**src/rtl/regfile_write_arbiter.sv**
```systemverilog
// Round-robin arbiter sharing the register file's single write port between the ALU (A) and the load unit (B).
// Optional forwarding-hit outputs are enabled with the REGWR_FWD_EN macro.
module regfile_write_arbiter #(
  parameter int DATA_W = 64,
  parameter int ADDR_W = 5
) (
  input  logic              clk,
  input  logic              reset_n,
  input  logic              a_valid,
  output logic              a_ready,
  input  logic [ADDR_W-1:0] a_addr,
  input  logic [DATA_W-1:0] a_data,
  input  logic              b_valid,
  output logic              b_ready,
  input  logic [ADDR_W-1:0] b_addr,
  input  logic [DATA_W-1:0] b_data,
  input  logic              b_pair,
  input  logic [ADDR_W-1:0] b_addr2,
  input  logic [DATA_W-1:0] b_data2,
  output logic              wr_en,
  output logic [ADDR_W-1:0] wr_addr,
  output logic [DATA_W-1:0] wr_data,
  output logic [31:0]       wr_sel,
  output logic              busy
`ifdef REGWR_FWD_EN
  ,
  input  logic [ADDR_W-1:0] fwd_addr_a,
  input  logic [ADDR_W-1:0] fwd_addr_b,
  output logic              fwd_hit_a,
  output logic              fwd_hit_b
`endif
);

  localparam logic [ADDR_W-1:0] XZR = '1;

  typedef enum logic {IDLE, PAIR2} state_t;

  state_t            state_reg, state_next;
  logic              prio_reg, prio_next;
  logic [ADDR_W-1:0] pair_addr_reg, pair_addr_next;
  logic [DATA_W-1:0] pair_data_reg, pair_data_next;
  logic              wr_en_reg, wr_en_next;
  logic [ADDR_W-1:0] wr_addr_reg, wr_addr_next;
  logic [DATA_W-1:0] wr_data_reg, wr_data_next;
  logic [31:0]       wr_sel_reg, wr_sel_next;

  always_ff @(posedge clk or negedge reset_n) begin
    if (!reset_n) begin
      state_reg     <= IDLE;
      prio_reg      <= 1'b0;
      pair_addr_reg <= '0;
      pair_data_reg <= '0;
      wr_en_reg     <= 1'b0;
      wr_addr_reg   <= '0;
      wr_data_reg   <= '0;
      wr_sel_reg    <= '0;
    end else begin
      state_reg     <= state_next;
      prio_reg      <= prio_next;
      pair_addr_reg <= pair_addr_next;
      pair_data_reg <= pair_data_next;
      wr_en_reg     <= wr_en_next;
      wr_addr_reg   <= wr_addr_next;
      wr_data_reg   <= wr_data_next;
      wr_sel_reg    <= wr_sel_next;
    end
  end

  always_comb begin
    state_next     = state_reg;
    prio_next      = prio_reg;
    pair_addr_next = pair_addr_reg;
    pair_data_next = pair_data_reg;
    wr_en_next     = 1'b0;
    wr_addr_next   = wr_addr_reg;
    wr_data_next   = wr_data_reg;
    a_ready        = 1'b0;
    b_ready        = 1'b0;
    case (state_reg)
      IDLE: begin
        // prio=0 favours A under contention; an uncontended side always wins
        if (reset_n) begin
          a_ready = a_valid && (!b_valid || !prio_reg);
          b_ready = b_valid && (!a_valid || prio_reg);
        end
        if (a_ready) begin
          wr_en_next   = (a_addr != XZR);
          wr_addr_next = a_addr;
          wr_data_next = a_data;
          prio_next    = 1'b1;
        end else if (b_ready) begin
          wr_en_next   = (b_addr != XZR);
          wr_addr_next = b_addr;
          wr_data_next = b_data;
          prio_next    = 1'b0;
          if (b_pair) begin
            pair_addr_next = b_addr2;
            pair_data_next = b_data2;
            state_next     = PAIR2;
          end
        end
      end
      PAIR2: begin
        wr_en_next   = (pair_addr_reg != XZR);
        wr_addr_next = pair_addr_reg;
        wr_data_next = pair_data_reg;
        state_next   = IDLE;
      end
      default: state_next = IDLE;
    endcase
  end

  // Select bus is decoded from the next-state values so it lands in the same register stage as wr_en/wr_addr.
  generate
    for (genvar gi = 0; gi < 32; gi++) begin : g_sel
      assign wr_sel_next[gi] = wr_en_next && (wr_addr_next == ADDR_W'(gi));
    end
  endgenerate

  assign wr_en   = wr_en_reg;
  assign wr_addr = wr_addr_reg;
  assign wr_data = wr_data_reg;
  assign wr_sel  = wr_sel_reg;
  assign busy    = (state_reg == PAIR2);

`ifdef REGWR_FWD_EN
  // wr_en is already low for XZR, so a hit can never report register 31.
  assign fwd_hit_a = wr_en_reg && (wr_addr_reg == fwd_addr_a);
  assign fwd_hit_b = wr_en_reg && (wr_addr_reg == fwd_addr_b);
`endif

endmodule

```
**config.mk**
```make
export PLATFORM = asap7
export DESIGN_NAME = regfile_write_arbiter
export DESIGN_NICKNAME = d
export VERILOG_FILES = /design/src/rtl/regfile_write_arbiter.sv
export SDC_FILE = /design/constraint.sdc
export NUM_CORES = 1
export LEC_CHECK = 0
export ABC_AREA = 1
export BUFFER_PORTS_ARGS = -buffer_cell BUFx2_ASAP7_75t_R
export CORE_UTILIZATION = 35
export CORNER = TC
export CTS_CLUSTER_DIAMETER = 25
export DETAILED_ROUTE_END_ITERATION = 10
export HOLD_SLACK_MARGIN = 5.0
export PLACE_DENSITY_LB_ADDON = 0.12
export SLEW_MARGIN = 20
export SYNTH_ARGS = -nofsm -noshare
export SYNTH_HDL_FRONTEND = slang
export SYNTH_SLANG_ARGS = --single-unit
```
**constraint.sdc**
```tcl
# times in ps, capacitances in fF
create_clock -name clk -period 280 [get_ports clk]
set_clock_uncertainty 20 [all_clocks]
set_input_delay 28 -clock clk [delete_from_list [all_inputs] [get_ports clk]]
set_output_delay 28 -clock clk [all_outputs]
set_load 2 [all_outputs]
```
== After elaboration in Yosys (flattened, before gate mapping) ==
Index checks and enable logic that the tools add are counted.

* Add/sub/neg operators: 0
* $mul: 0
* Divide/modulo/power cells: 0
* Order comparisons: 0
* Equality and inequality tests: 35
* Shift operators: 0
* Muxes and demuxes: 21
* Bitwise gates (word level): 2
* Reductions and logical operators: 43

{| class="wikitable"
|+ Operators with widths
! operator !! number
|-
| 64-bit 2-to-1 mux || 2
|-
| 64-bit case mux with 2 select lines || 1
|-
| 5-bit equality test, second input constant || 16
|-
| 5-bit by 4-bit equality test with 1-bit output, second input constant || 8
|-
| 1-bit logical AND || 34
|-
| 5-bit by 3-bit equality test with 1-bit output, second input constant || 4
|-
| 5-bit inequality test, second input constant || 3
|-
| 1-bit 2-to-1 mux || 13
|-
| 5-bit by 2-bit equality test with 1-bit output, second input constant || 2
|-
| 5-bit 2-to-1 mux || 2
|-
| 5-bit case mux with 2 select lines || 1
|-
| 5-bit by 1-bit equality test with 1-bit output, second input constant || 1
|-
| 5-bit zero test || 1
|-
| 1-bit case mux with 2 select lines || 2
|-
| 4-bit AND reduction || 1
|-
| 1-bit zero test || 3
|-
| 3-bit inequality test, second input constant || 1
|-
| 1-bit logical OR || 2
|-
| 1-bit NOT || 2
|-
| 2-bit AND reduction || 1
|-
| 2-bit nonzero test || 1
|}

* Register bits: 173
* Bits in latches: 0
* RAM bits: 0
* Bits in read-only memories: 0
* Input bits: 212
* Output and inout bits: 105
* Word-level logic and storage cells: 109
* Memories: 0

== Depth between registers and ports, before layout ==
* Depth in word-level cells: 10
* Gate-level depth with buffers: 10
* Gate-level depth less buffers: 9

== Least setup slack after synthesis ==
Ideal clock, no wire load.

* Path kind: register to register
* From: register prio_reg
* To: register wr_sel_reg[1], in the netlist wr_sel[1]
* Library setup time: 28.3 ps
* Arrival time: 267.2 ps
* Data required time: 231.7 ps
* Path slack: -35.6 ps
* Cell stages (with the launch flop): 10
* Path buffers: 2
* Clock period less this slack: 315.6 ps
* Cells stage by stage: DFFASRHQNx1 > INVx3 > NAND2x2 > NAND2x2 > BUFx6f > BUFx3 > OAI21x1 > AOI21x1 > NAND2x2 > NOR3x1

* Longest elaborated chain between the ends: 9
* Elaborated cells between the ends (all ways): 17
* Those cells by class: eq/ne: 1; mux: 10; reduce/logical: 6

{| class="wikitable"
|+ Ends and longest elaborated chain
! what !! RTL line !! text
|-
| from (decl) || 39 || <nowiki>logic prio_reg, prio_next;</nowiki>
|-
| from (signal assigned) || 59 || <nowiki>prio_reg <= prio_next;</nowiki>
|-
| 1-bit logical OR or 1-bit zero test (tied branches) || 84, 83 ||
|-
| 1-bit logical AND or 1-bit logical OR (tied branches) || 84, 83 ||
|-
| 1-bit 2-to-1 mux or 1-bit logical AND (tied branches) || 82, 83 ||
|-
| 1-bit 2-to-1 mux, on equally long branches || 79, 82 ||
|-
| 5-bit 2-to-1 mux or 1-bit 2-to-1 mux (tied branches) || 91, 79 ||
|-
| 5-bit 2-to-1 mux || 86 || <nowiki>if (a_ready) begin</nowiki>
|-
| 5-bit case mux with 2 select lines || 79 || <nowiki>case (state_reg)</nowiki>
|-
| 5-bit by 1-bit equality test with 1-bit output || 116 || <nowiki>assign wr_sel_next[gi] = wr_en_next && (wr_addr_next == ADDR_W'(gi));</nowiki>
|-
| 1-bit logical AND * || 116 ||
|-
| net wr_sel_next[1] || 45 || <nowiki>logic [31:0] wr_sel_reg, wr_sel_next;</nowiki>
|-
| to (signal assigned) || 65 || <nowiki>wr_sel_reg <= wr_sel_next;</nowiki>
|-
| to (decl) || 45 ||
|}

The timed path passes the listed nets; every way through them passes the cells marked *. The select of a mux whose other input is x is not followed.
A chain may end at the register's enable or synchronous reset.

== Worst setup path after layout ==
* From: register prio_reg
* To: register wr_sel_reg[20], in the netlist wr_sel[20]

* Longest elaborated chain between the ends: 9
* Elaborated cells between the ends (all ways): 17
* Those cells by class: eq/ne: 1; mux: 10; reduce/logical: 6

{| class="wikitable"
|+ Ends and longest elaborated chain
! what !! RTL line
|-
| 1-bit logical OR or 1-bit zero test (tied branches) || 84, 83
|-
| 1-bit logical AND or 1-bit logical OR (tied branches) || 84, 83
|-
| 1-bit 2-to-1 mux or 1-bit logical AND (tied branches) || 82, 83
|-
| 1-bit 2-to-1 mux, on equally long branches || 79, 82
|-
| 5-bit 2-to-1 mux or 1-bit 2-to-1 mux (tied branches) || 91, 79
|-
| 5-bit 2-to-1 mux || 86
|-
| 5-bit case mux with 2 select lines || 79
|-
| 5-bit equality test || 116
|-
| 1-bit logical AND * || 116
|-
| net wr_sel_next[20] || 45
|}

Marks and branches as above.

==> impl_metrics.yaml <==
sta:
  setup_viol: 168
  rsz0062_at_grt: "true"
  max_slew_margin_pct: 51.26
  maxSlewViolCount: 0
  tightest_slew_ps: 156.0
  finalWorstSetupSlack_ps: -41.44
  period_minus_slack_ps: 321.4
  fin_crit_sh_pct: 114.8
  finalHoldViolCount: 0
  fmax_mhz: 3111
drt:
  route.detailed.drc: 0
  wl_per_cell_um: 2.124
  via_per_inst: 6.207
  wirelength_um: 5017
  dr_total_vias: 14660
  drtIter0Drc: 270
  postRouteAntennaNets: 0
  wl_m4_um: 483
  wl_m2_um: 1760
  wl_m3_um: 2526
  dr.pass1.iters: 4
cells_and_area:
  regArea_um2: 65.20
  layoutNonFillerInstCount: 2362
  fillers: 1901
  multi_input_area_um2: 55.81
  area_delta_synth_final_pct: 75.19
  nNetsFinal: 2417
  drive_gt1_share_pct: 54.73
  antennaDiodeCount: 0
clock_tree:
  cts_max_level: 4
  clockRootBuffer: "BUFx4"
  clock_sinks: 172
  clockBufferDepth: 2
  cts_buffers: 17
  tritoncts: "done"
  clkTransAtPathRegs_ps: 19
  clk_latency_ps: 89
floorplanning:
  start_util_pct: 35.53
  die_h_um: 21.69
  io_pins: 317
  die_x_um: 21.69
  placeableCoreArea_um2: 382.1
  placementRows: 72
  die-area_um2: 470.6
place:
  dp_hpwl_um: 2841
  dp_slack_ps: -24.05
  io_buffer_count: 315
  dp_cells: 1600
  gp_congestion: 0.5634
critical_path:
  worstSetupStartpoint: "prio_reg$_DFFE_PN0P_"
  cp_max_fo: 8
  critPathCaptureType: "flop"
  start_kind: "flop"
  r2r-start: "prio_reg$_DFFE_PN0P_"
  cp.arrival_ps: 379
  critPathKind: "flop to flop"
  cp.required_ps: 338
logic_synthesis:
  synth_area_leader_cell: "DFFASRHQNx1"
  netlist_area_um2: 135.8
  synth_top_area_share_pct: 48.03
  yosysSeqAreaShare_pct: 48.03
  synthArstFlopShare_pct: 100.0
  synth_cell_types: 28
  synth.area.top_cells: "DFFASRHQNx1 (48%), AO21x1 (13%), INVx1 (7.1%)"
  ys_seq_elements: 172
  synth_area_per_cell_um2: 0.1384
  synth_cells: 981
  yosys_warnings: 1
  ys.flop_type: "DFFASRHQNx1"
run_status:
  violations: "negative setup slack"
  outcome: "finished, violations left"
power_and_ir_drop:
  power_density_mw_per_mm2: 9835
  p_total_mw: 2.339
  p_leak_nw: 190.5
  ir_worst_vdd_uv: 4060
job:
  max_cap_viol_count: 0
min_path:
  hold_start: "a_data[28]"
  hold_class: "input pin to flop"
global_routing:
  track_usage_pct: 10.97
  grt_pass1_vias: 11990
  grt_pass1_wl_um: 6505
  grt_max_degree: 101
  grt_remaining_overflow: 0
## cell usage after synthesis (2+ instances only)
library cell and count:
NAND2x1 6, AO21x1 198, BUFx5 2, OAI21x1 21, OAI22x1 35, INVx3 2, INVx1 219, AND3x1 67
BUFx12f 3, NOR3x1 35, NOR2x2 2, AO22x1 29, OA211x2 29, BUFx4f 5, AND2x2 4, BUFx6f 3
NAND3x1 5, BUFx2 48, NAND2x2 15, NOR2x1 50, DFFASRHQNx1 172, AND2x4 2, BUFx3 8, AOI21x1 17
## final timing paths
path	endpoint	slack (ps)	cells after the start
setup reg to reg	wr_sel[20]$_DFF_PN0_	-41	12
min in group asynchronous	prio_reg$_DFFE_PN0P_	21	7
setup / recovery	wr_sel[20]$_DFF_PN0_	-41	12
hold / removal	wr_data[28]$_DFFE_PN0P_	8	7
hold reg to reg	wr_data[45]$_DFFE_PN0P_	44	2
max in group asynchronous	pair_data_reg[47]$_DFFE_PN0P_	18	9
## critical path, stage by stage (launching register included)
cell	delay (ps)
DFFASRHQNx1	61
BUFx3	25
INVx3	9
NAND2x2	11
NAND2x2	13
BUFx6f	19
BUFx6f	16
BUFx16f	20
OAI21x1	12
NOR2x1	20
NOR2x2	19
NAND2x2	35
NOR3x1	28
## cells by family (layout without fill, tap and decap cells)
| group | count (synthesis) | count (layout) | share of synthesized area, % |
|---|---|---|---|
| flops | 172 | 172 | 48.03 |
| other cells | 2 | 173 | 0.06444 |
| compound gates | 329 | 329 | 25.08 |
| simple gates | 187 | 187 | 15.03 |
| buf+inv | 291 | 1357 | 11.80 |
## per-stage QoR
stage	hold slack, ps	setup TNS, ps	utilization [%]	cell area [um2]
finish	7.598	-4799	62.24	237.8
global route	4.306	-6027	62.24	237.8
CTS	-32.75	-2342	53.87	205.8
detailed placement	7.257	-1147	44.74	171.0
global placement	7.258	-1046	44.74	171.0
floorplan	-13.16	-1792	-	144.5
## final cells by class
| cell class | instances | share of cell area, % |
|---|---|---|
| Tie cell | 173 | 3.182 |
| Clock buffer | 21 | 1.735 |
| Tap cell | 144 | 1.766 |
| Timing Repair Buffer | 1103 | 37.81 |
| Inverter | 222 | 4.199 |
| Clock inverter | 11 | 0.4230 |
| Multi-Input combinational cell | 516 | 23.47 |
| Sequential cell | 172 | 27.42 |
## power breakdown
part,total (mW),internal [mW],switching [mW]
sequential,0.794,0.738,0.0559
clock,0.618,0.323,0.294
combinational,0.927,0.466,0.461
total,2.34,1.53,0.812
## cells in the final DEF (no fill, tap or decap), types with 30 or more instances in the layout
master	count
BUFx3	43
NOR3x1	35
INVx1	217
BUFx2	984
AND3x1	66
BUFx6f	37
AO21x1	198
OAI22x1	35
NOR2x1	30
TIEHIx1	172
DFFASRHQNx1	172
## metal layers
layer  vias to the layer above  GRT usage [%]
M2                        7831          24.60
M6                           0              0
M1                        5467              -
M4                         250          2.974
M3                        1108          22.41
M5                           4          3.631
M7                           -              0
## what timing repair did
item / in CTS / in global routing
setup endpoints to repair: 161 / 164
hold buffers: 334 / 341
hold endpoints to repair: 243 / 137
gates resized for setup: 64 / 88
setup buffers: 12 / 25
pin swaps: 18 / 42
gates cloned: 12 / 9
No activity file was read; power rests on OpenSTA's default activity.
